`src/rtl/mem_arb_pkg.sv`:
```
// Shared types and constants for the two-requester memory arbiter.
package mem_arb_pkg;

  localparam int NUM_REQ        = 2;
  localparam int DEFAULT_ADDR_W = 2;
  localparam int DEFAULT_DATA_W = 8;

  typedef enum logic [1:0] {
    IDLE = 2'd0,
    CMD  = 2'd1,
    RESP = 2'd2
  } state_t;

endpackage

```
`src/rtl/mem_arb_pick.sv`:
```
// Combinational winner selection between two requesters.
// On contention the requester that did not own the memory last wins.
module mem_arb_pick
  import mem_arb_pkg::*;
(
  input  logic [NUM_REQ-1:0] i_req,
  input  logic               i_last_owner,
  output logic               o_valid,
  output logic               o_winner
);

  always_comb begin
    o_valid  = |i_req;
    o_winner = 1'b0;
    if (&i_req) begin
      o_winner = ~i_last_owner;
    end else if (i_req[1]) begin
      o_winner = 1'b1;
    end
  end

endmodule

```
`src/rtl/mem_arbiter.sv`:
```
// Two-requester single-port memory arbiter: IDLE -> CMD (-> RESP on reads), all outputs registered.
// Define MEM_ARB_ROUND_ROBIN_EN for alternating priority on contention; otherwise requester 0 always wins.
module mem_arbiter
  import mem_arb_pkg::*;
#(
  parameter int ADDR_W = DEFAULT_ADDR_W,
  parameter int DATA_W = DEFAULT_DATA_W
) (
  input  logic                            clk,
  input  logic                            reset,
  input  logic [NUM_REQ-1:0]              req,
  input  logic [NUM_REQ-1:0]              we,
  input  logic [NUM_REQ-1:0][ADDR_W-1:0]  addr,
  input  logic [NUM_REQ-1:0][DATA_W-1:0]  wdata,
  output logic [NUM_REQ-1:0]              gnt,
  output logic [NUM_REQ-1:0]              rvalid,
  output logic [NUM_REQ-1:0][DATA_W-1:0]  rdata,
  output logic [ADDR_W-1:0]               mem_address,
  output logic                            mem_write_en,
  output logic                            mem_read_en,
  output logic [DATA_W-1:0]               mem_data_wr,
  input  logic [DATA_W-1:0]               mem_data_rd
);

  state_t r_state, w_next_state;

  logic r_we;
  logic r_owner;

  logic [NUM_REQ-1:0]             r_gnt, w_gnt;
  logic [NUM_REQ-1:0]             r_rvalid, w_rvalid;
  logic [NUM_REQ-1:0][DATA_W-1:0] r_rdata, w_rdata;
  logic [ADDR_W-1:0]              r_mem_address, w_mem_address;
  logic                           r_mem_write_en, w_mem_write_en;
  logic                           r_mem_read_en, w_mem_read_en;
  logic [DATA_W-1:0]              r_mem_data_wr, w_mem_data_wr;

  logic w_accept;
  logic w_pick_valid;
  logic w_winner;
  logic w_last_owner;

`ifdef MEM_ARB_ROUND_ROBIN_EN
  logic r_last_owner;

  always_ff @(posedge clk) begin
    if (reset) begin
      r_last_owner <= 1'b1;
    end else if (w_accept) begin
      r_last_owner <= w_winner;
    end
  end

  assign w_last_owner = r_last_owner;
`else
  // Pinning last_owner to 1 makes the picker always favour requester 0.
  assign w_last_owner = 1'b1;
`endif

  mem_arb_pick u_pick (
    .i_req        (req),
    .i_last_owner (w_last_owner),
    .o_valid      (w_pick_valid),
    .o_winner     (w_winner)
  );

  // NOTE: every output of this block gets a default first, so no path can infer a latch.
  always_comb begin
    w_next_state   = r_state;
    w_accept       = 1'b0;
    w_gnt          = '0;
    w_rvalid       = '0;
    w_rdata        = r_rdata;
    w_mem_address  = '0;
    w_mem_write_en = 1'b0;
    w_mem_read_en  = 1'b0;
    w_mem_data_wr  = '0;

    case (r_state)
      IDLE: begin
        if (w_pick_valid) begin
          w_accept          = 1'b1;
          w_next_state      = CMD;
          w_gnt[w_winner]   = 1'b1;
          w_mem_address     = addr[w_winner];
          if (we[w_winner]) begin
            w_mem_write_en = 1'b1;
            w_mem_data_wr  = wdata[w_winner];
          end else begin
            w_mem_read_en = 1'b1;
          end
        end
      end
      CMD: begin
        w_next_state = r_we ? IDLE : RESP;
      end
      RESP: begin
        // Memory data is valid now, one cycle after the read strobe.
        w_next_state     = IDLE;
        w_rvalid[r_owner] = 1'b1;
        w_rdata[r_owner]  = mem_data_rd;
      end
      default: begin
        w_next_state = IDLE;
      end
    endcase
  end

  // NOTE: sequential state uses non-blocking assignments so all registers update together.
  always_ff @(posedge clk) begin
    if (reset) begin
      r_state        <= IDLE;
      r_we           <= 1'b0;
      r_owner        <= 1'b0;
      r_gnt          <= '0;
      r_rvalid       <= '0;
      r_rdata        <= '0;
      r_mem_address  <= '0;
      r_mem_write_en <= 1'b0;
      r_mem_read_en  <= 1'b0;
      r_mem_data_wr  <= '0;
    end else begin
      r_state <= w_next_state;
      if (w_accept) begin
        r_we    <= we[w_winner];
        r_owner <= w_winner;
      end
      r_gnt          <= w_gnt;
      r_rvalid       <= w_rvalid;
      r_rdata        <= w_rdata;
      r_mem_address  <= w_mem_address;
      r_mem_write_en <= w_mem_write_en;
      r_mem_read_en  <= w_mem_read_en;
      r_mem_data_wr  <= w_mem_data_wr;
    end
  end

  assign gnt          = r_gnt;
  assign rvalid       = r_rvalid;
  assign rdata        = r_rdata;
  assign mem_address  = r_mem_address;
  assign mem_write_en = r_mem_write_en;
  assign mem_read_en  = r_mem_read_en;
  assign mem_data_wr  = r_mem_data_wr;

endmodule
```
`config.mk`:
```
export PLATFORM = asap7
export DESIGN_NAME = mem_arbiter
export DESIGN_NICKNAME = d
export VERILOG_FILES = /design/src/rtl/mem_arb_pkg.sv /design/src/rtl/mem_arb_pick.sv /design/src/rtl/mem_arbiter.sv
export SDC_FILE = /design/constraint.sdc
export NUM_CORES = 1
export LEC_CHECK = 0
export BUFFER_PORTS_ARGS = -buffer_cell BUFx2_ASAP7_75t_R
export CAP_MARGIN = 10
export CORE_UTILIZATION = 40
export CORNER = WC
export CTS_BUF_LIST = BUFx8_ASAP7_75t_R
export CTS_CLUSTER_SIZE = 14
export DETAILED_ROUTE_END_ITERATION = 12
export PLACE_DENSITY = 0.67
export SKIP_CTS_REPAIR_TIMING = 1
export SLEW_MARGIN = 40
export SYNTH_ARGS = -nofsm -noshare
export SYNTH_HDL_FRONTEND = slang
export SYNTH_SLANG_ARGS = --single-unit
```
`constraint.sdc`:
```
# times in ps, capacitances in fF
create_clock -name clk -period 370 [get_ports clk]
set_input_delay 111 -clock clk [delete_from_list [all_inputs] [get_ports clk]]
set_output_delay 111 -clock clk [all_outputs]
set_load 1 [all_outputs]
```
# Yosys cells after proc, flatten, opt, wreduce, memory -nomap -nowiden
# Index checks and enable logic that the tools add are counted.
# classes
order_cmp	4
n_eq_ne	3
muxes	22
bitwise	4
reduce_logical	8
# op_table
op	n
$mux 8	3
$bwmux 16	1
$mux 1	10
$demux 8 s1	1
$mux 2	4
$lt 1x2->1 const B	2
$not 1->1	4
$pmux 2 s2	1
$reduce_or 2->1	2
$reduce_or 4->1	1
$reduce_or 3->1	1
$demux 1 s1	2
$eq 2x1->1 const B	1
$eq 2x2->1 const B	1
$ge 1x1->1 const B	2
$logic_and 1x1->1	2
$logic_not 2->1	1
$ne 2x1->1 const B	1
$reduce_and 2->1	1
# totals
reg_bits	36
inputBits	34
output_inout_bits	32
elab_cells	52

# Depth between registers and ports, before layout
# Gate-level depths: netlist of run 1.
# depth
word_depth	6
ltp_mapped	7
depth_no_buf	4

# Hierarchy
# A second synthesis of run 1 with hierarchy kept.
# unflattened
hier_cells	186
hier_area_um2	23.576
# modules_own_cells
mod	instances	cells_each	area_per_inst_um2	seq_area_each_um2
mem_arbiter	1	183	23.313	10.498
mem_arb_pick	1	3	0.262	0.000

# Worst setup path after synthesis of run 1
# No wires, ideal clock.
# synth_timing
kind	in2reg
from	in req[0]
to	reg r_mem_data_wr[1], in the netlist mem_data_wr[1]
setup_time_ps	27.4
arrival_ps	302.8
required_ps	342.6
path_slack_ps	39.8
path_stages	6
n_path_buf	2
path_cell_list	OA21x2 > AND3x1 > BUFx6f > OA21x2 > BUFx12f > AND2x4
# synth_via
elab_chain_len	6
word_cells_on_any_way	10
cone_classes	5 x mux; 2 x bitwise; 3 x reduce/logical
# synth_rtl
element	line	source
start: declaration	mem_arbiter.sv:11	input logic [NUM_REQ-1:0] req,
$reduce_and 2->1	mem_arb_pick.sv:15	if (&i_req) begin
$mux 1	mem_arb_pick.sv:15	
$mux 1 (not written as such) (2 in a row)	mem_arbiter.sv:86	if (we[w_winner]) begin
$not 1->1 (no source line)	-	
$reduce_or 4->1 (no source line)	-	
end signal: assignment	mem_arbiter.sv:134	r_mem_data_wr <= w_mem_data_wr;
end: declaration	mem_arbiter.sv:36	logic [DATA_W-1:0] r_mem_data_wr, w_mem_data_wr;
# Several ways; a longest one is shown, not always the timed one. The select of a mux whose other input is x is not followed.
# A chain may end at the register's enable or synchronous reset.

# Worst setup path in the final report of run 1
# layout_timing
from	reg r_rdata, in the netlist rdata[12]
to	out rdata[12] (netlist bit)
# layout_lines
element	line	source
start: declaration	mem_arbiter.sv:32	logic [NUM_REQ-1:0][DATA_W-1:0] r_rdata, w_rdata;
start signal: assignment	mem_arbiter.sv:130	r_rdata <= w_rdata;
end: declaration	mem_arbiter.sv:17	output logic [NUM_REQ-1:0][DATA_W-1:0] rdata,
# No word-level cell between the ends.

==> results of run 1 <==
==> cell type report <==
| cell class | count | area [sq um] |
|---|---|---|
| fill | 308 | 26.1 |
| sequential | 36 | 10.5 |
| multi-input combinational | 80 | 8.15 |
| timing repair buffer | 71 | 5.21 |
| inverter | 38 | 1.68 |
| tap | 54 | 1.57 |
| clock buffer | 6 | 1.05 |
| clock inverter | 2 | 0.117 |
==> cells in the mapped netlist <==
cell	instances	area share
AO21x2	1	0.0045
BUFx2	20	0.064
AND2x2	4	0.015
AND4x1	1	0.0045
BUFx6f	3	0.019
BUFx3	2	0.0077
BUFx12f	1	0.012
AND2x4	8	0.051
DFFHQNx1	36	0.46
OA211x2	16	0.082
NAND2x1	17	0.066
INVx2	1	0.0026
AND3x4	1	0.0090
NOR2x1	3	0.012
OR3x1	2	0.0077
OA21x2	3	0.014
AOI21x1	1	0.0051
AO21x1	11	0.042
INVx1	37	0.071
AND3x1	12	0.046
==> worst paths after layout <==
kind                            slack [ps]                 endpoint
worst max register to register          74   rdata[12]$_SDFFE_PP0P_
worst min register to register          88  r_state[1]$_SDFFE_PP0P_
worst min-delay path                    77     rvalid[0]$_SDFF_PP0_
worst max-delay path                    58                rdata[12]
==> sequential cells by signal (all words and copies together) (netlist names) <==
register / count
gnt: 2
mem_address: 2
mem_data_wr: 8
mem_read_en: 1
mem_write_en: 1
r_owner: 1
r_state: 2
r_we: 1
rdata: 16
rvalid: 2
==> cells in the final DEF (no fill, tap or decap), types with 2 or more instances in the layout <==
cell type,Yosys,layout
BUFx3,2,2
INVx1,37,37
OA211x2,16,16
AND3x1,12,12
BUFx2,20,69
INVx2,1,3
NOR2x1,3,3
OA21x2,3,3
DFFHQNx1,36,36
OR3x1,2,2
BUFx8,0,6
AND2x2,4,4
AND2x4,8,8
NAND2x1,17,17
AO21x1,11,11
==> metal layers <==
layer / up-vias / wire, um
M3: 90 / 163
M4: 48 / 35
M5: 0 / 50
M7: - / 0
M6: 0 / 0
M1: 644 / -
M2: 691 / 125
==> stage by stage <==
step / power (mW) / std cells / setup WS (ps) / hold slack, ps
detailed placement: 0.129 / 279 / 1.65 / 87.9
global route: 0.206 / 287 / 48.1 / 77.7
floorplan: 0.121 / 180 / 39.8 / 83.0
global placement: 0.129 / 279 / 7.22 / 84.7
finish: 0.200 / 287 / 58.0 / 76.5
CTS: 0.201 / 287 / 55.6 / 76.8
==> where the power goes <==
| part | switching, mW | total [mW] | internal (mW) |
|---|---|---|---|
| clock | 0.0299 | 0.0740 | 0.0440 |
| sequential | 0.00194 | 0.0990 | 0.0970 |
| combinational | 0.0113 | 0.0266 | 0.0150 |
==> kinds of logic after synthesis <==
logic type | Yosys count
simple gates | 48
buf+inv | 64
compound gates | 32
flops | 36
==> metrics.md, run 1 <==
| Metric | Value |
|---|---|
| Worst Hold Depth | 2 |
| Final Cell Area | between 20 and 30 sq um |
| Crit path kind | reg2out |
| WP depth | 2 |
| Chip Height | 9.53 um |
| Max stage delay cell, worst path | DFFHQNx1 |
| Core area | 54.3 sq um |
| Critical Path Start Type | flop |
| Hold Vio Cnt, Final | 0 |
| XOR/XNOR Fraction of Synth Area | 0 |
| DRT iter0 DRCs | 28 |
| H-tree depth | 2 |
| Total GRT Usage | 0.0546 |
| Setup Total Neg Slack | 0 ps |
| WP buf/inv | 2 |
| Post-DP HPWL | 299 um |
| Layout cell share with drive strength beyond 1 | 0.485 |
| DIE AREA | 90.7 sq um |
| Worst R2R Path Depth | 4 |
| Vias in the first global route | 1577 |
| Overall die width | 9.53 um |
| Critical Path, Cell by Cell | INVx1 -> BUFx2 |
| R2r startpoint | r_state[1]$_SDFFE_PP0P_ |
| Busiest layer in global routing | M2 |
| M2 usage | 0.104 |
| Adder-cell share of the synthesized area | 0 |
| Antenna cell count | 0 |
| Synth cell types | 20 |
| Average wire per standard cell | 1.30 um |
| I/O Buffers | 65 |
| Min-delay src | reset |
| Final setup violation count | 0 |
| Largest family of logic cells by synthesized area | simple AND/OR/NAND/NOR gates |
| Clock-pin slew on the worst setup and hold paths | approximately 22 ps |
| Bufs on Longest Clock Path | 2 |
| Fmax | 3210 MHz |
| Clock root buffer | BUFx8 |
| TritonCTS clock tree | done |
| Max Cap Violations | 0 |
| Worst setup path startpoint | rdata[12]$_SDFFE_PP0P_ |
| Fin crit share | 0.843 |
| DR DRC count | 0 |
| Worst-margin pin slew | 117 ps |
| Largest net degree at the start of global routing | 18 |
| Top cell family by delay on the critical path | flip-flops |
| Slew Limit Headroom | 0.635 |
| Final nets | 266 |
| Hold Path Class | in2reg |
| Initial Util | 0.417 |
| M4 Usage GRT | 0.0285 |
| M3 Use GR | 0.0984 |
| Initial DRT Pass Iterations | 3 |
| Synth-to-Final Area Change | 24.8% |
| ANT nets after route | 0 |
| Leakage dissipation | 391 nW |
| Clock sink total | 36 |
| Crit path arrival time | 201 ps |
| Cell Pwr Density | 7060 nW/um^2 |
| Max Slew Vio Count | 0 |
| Synthesized Nets | 214 |
| Core occupancy in the finished layout | 0.520 |
| Slowest stage delay, CP | 85 ps |
| Layout Skew | just over 3 ps |
| Mapped Area | around 23 sq um |
| Cells after Synth | 180 |
| Num ports | 66 |
| RSZ-0062 raised after global routing | false |
| Post-synthesis compound-gate area fraction | 0.148 |
| Later-pin clock latency in the skew report | about 66 ps |
| Core Rows | 27 |
| Synth Register Bits | 36 |
| Remaining global-route overflow | 0 |
| Routed wire length | 374 um |
| Synth Warn # | 1 |
| CP required | about 260 ps |
| Register area share after synthesis | 0.463 |
| Outcome | complete, no violations |
| Critical path endpoint category | primary output |
| Drt via density | 5.13 |
| Cell Area, Placed | 27.1 sq um |
| Peak VDD IR | between 0.002 and 0.0025 V |
| Simple-Gate Fraction of Synth Area | 0.212 |
| DR vias | 1473 |
| Gpl congestion | 0.521 |
| Max FO, Critical Path | 2 |
| Tmin final | 312 ps |
| Total CTS buffers | 5 |
| First-pass GRT wire length | approximately 620 um |
| Syn avg cell area | between 0.1 and 0.15 sq um |
Power figures use the tool's default switching activity.
==> inputs of run 2 (changes only) <==
clock period = 315 ps   (was 370 ps; I/O delays follow)
==> run 2 against run 1 <==
Largest power group unchanged. Global-route usage fell by 0.078 points. Power increased by 22%. Hold slack better by 2.4 ps. Highest routed layer unchanged. Sequential power grew 17%. Final area increased by 3.4%. Clock power up 25%. Core utilization grew 1.8 points. Combinational power grew 26%. Clock skew down 0.29 ps.
==> metrics.md, run 2 (synthesis results as in run 1) <==
| Metric | Value |
|---|---|
| Worst hold slack | 78.9 ps (was 76.5 ps) |
| M4 Wirelength | 32 um (was 35 um) |
| Worst R2R Path Depth | 4 (unchanged) |
| TritonCTS clock tree | done (unchanged) |
| Gpl congestion | 0.506 (was 0.521) |
| Final nets | 273 (was 266) |
| Initial DRT Pass Iterations | 4 (was 3) |
| Wire length on M2 | 131 um (was 125 um) |
| Cell Pwr Density | 8300 nW/um^2 (was 7060 nW/um^2) |
| Layout Skew | 2.72 ps (was 3.02 ps) |
| DP Cell Count | 286 (was 279) |
| Tot Pwr | 243 uW (was 200 uW) |
| I/O Buffers | 65 (unchanged) |
| CP required | 221 ps (was 259 ps) |
| Register area | 10.5 sq um (unchanged) |
| Fin crit share | 0.963 |
| Number of flip-flops in the largest register | 16 (unchanged) |
| Core area | 54.3 sq um (unchanged) |
| Most common cell after layout, fill and taps aside | BUFx2 (unchanged) |
| Final setup violation count | 0 (unchanged) |
| Chip Height | 9.53 um (unchanged) |
| Later-pin clock latency in the skew report | 66 ps (about the same) |
| Clock-pin slew on the worst setup and hold paths | 21 ps (was 22 ps) |
| Num ports | 66 (unchanged) |
| First-pass GRT wire length | 611 um (was 624 um) |
| Fmax | ~3300 MHz |
| Hold Vio Cnt, Final | 0 (unchanged) |
| Drt via density | 5.06 (was 5.13) |
| # fillers | 313 (was 308) |
| Tmin final | 303 ps |
| Clock root buffer | BUFx8 (unchanged) |
| Routed wire length | 373 um (was 374 um) |
| Post-DP HPWL | 300 um (was 299 um) |
| Setup Total Neg Slack | 0 ps (unchanged) |
| Max Slew Vio Count | 0 (unchanged) |
| Core Rows | 27 (unchanged) |
| DR DRC count | 0 (unchanged) |
| Leakage dissipation | 413 nW (was 391 nW) |
| Multi-input logic area | 8.27 sq um (was 8.15 sq um) |
| Bufs on Longest Clock Path | 2 (unchanged) |
| Average wire per standard cell | 1.27 um (was 1.30 um) |
| Total GRT Usage | 0.0538 (was 0.0546) |
| Final std cells w/o fill | 293 (was 287) |
| Crit path kind | reg2out (unchanged) |
| Hold Path Class | in2reg (unchanged) |
| Peak VDD IR | 0.00200 V (was 0.00211 V) |
| Commonest cells after routing, fill and taps aside | 73 x BUFx2, 37 x INVx1, 36 x DFFHQNx1, 16 x OA211x2, 15 x NAND2x1 (was 69 x BUFx2, 37 x INVx1, 36 x DFFHQNx1, 17 x NAND2x1, 16 x OA211x2) |
| Worst Hold Depth | 3 (was 2) |
| Layout cell share with drive strength beyond 1 | 0.506 (was 0.485) |
| Max FO, Critical Path | 2 (unchanged) |
| Outcome | complete, no violations (unchanged) |
| Critical Path Start Type | flop (unchanged) |
| Max Cap Violations | 0 (unchanged) |
| DR vias | 1482 (was 1473) |
| H-tree depth | 2 (unchanged) |
| DIE AREA | 90.7 sq um (unchanged) |
| Slew Limit Headroom | 0.736 (was 0.635) |
| Worst setup path startpoint | rdata[14]$_SDFFE_PP0P_ (was rdata[12]$_SDFFE_PP0P_) |
| RSZ-0062 raised after global routing | false (unchanged) |
| M3 WL | 160 um (was 163 um) |
| Min-delay src | reset (unchanged) |
| ANT nets after route | 0 (unchanged) |
| R2r startpoint | r_state[0]$_SDFFE_PP0P_ (was r_state[1]$_SDFFE_PP0P_) |
| Synth-to-Final Area Change | 29.0% (was 24.8%) |
| DRT iter0 DRCs | 13 (was 28) |
| Vias in the first global route | 1540 (was 1577) |
| Initial Util | 0.417 (unchanged) |
| Largest net degree at the start of global routing | 18 (unchanged) |
| Antenna cell count | 0 (unchanged) |
| Remaining global-route overflow | 0 (unchanged) |
| Worst-margin pin slew | 84.4 ps (was 117 ps) |
| Crit path arrival time | 209 ps (was 201 ps) |
| Overall die width | 9.53 um (unchanged) |
| Total CTS buffers | 5 (unchanged) |
| Critical path endpoint category | primary output (unchanged) |
| Clock sink total | 36 (unchanged) |
-- run 2: final cells by class --
cell class / instances / share of cell area
tap: 54 / 0.0539
clock buffer: 7 / 0.0419
timing repair buffer: 78 / 0.205
inverter: 38 / 0.0574
multi-input combinational: 80 / 0.283
sequential: 36 / 0.359
-- run 2: stage by stage --
stage	cell area, sq um	util	setup slack, ps
global route	29.2	0.538	3.30
floorplan	23.2	-	-0.518
CTS	29.2	0.538	9.89
finish	29.2	0.538	11.5
global placement	28.0	0.516	-18.0
detailed placement	28.0	0.516	-21.1
-- run 2: path summary, 6_finish.rpt --
| kind | to | slack [ps] |
|---|---|---|
| setup / recovery | rdata[14] | 12 |
| hold / removal | rvalid[1]$_SDFF_PP0_ | 79 |
| setup reg to reg | mem_data_wr[6]$_SDFF_PP0_ | 26 |
| hold reg to reg | r_state[1]$_SDFFE_PP0P_ | 85 |
-- run 2: layer usage --
layer  track usage  vias to the layer above  share of wire
M5          0.0408                        0           0.13
M3          0.0963                       71           0.43
M2           0.101                      705           0.35
M7               0                        -              0
M6               0                        0              0
M4          0.0294                       49          0.086
M1               -                      657              -
-- run 2: power by group --
| group | total [mW] | leakage [nW] | switching, mW | internal (mW) |
|---|---|---|---|---|
| Sequential | 0.116 | 93.8 | 0.00239 | 0.114 |
| Combinational | 0.0335 | 296 | 0.0137 | 0.0195 |
| Clock | 0.0928 | 23.1 | 0.0340 | 0.0588 |
| Total | 0.243 | 413 | 0.0501 | 0.192 |
-- run 2: critical path, cell delays in order, from the launching register on --
cell,delay (ps)
DFFHQNx1,93
INVx1,20
BUFx2,30
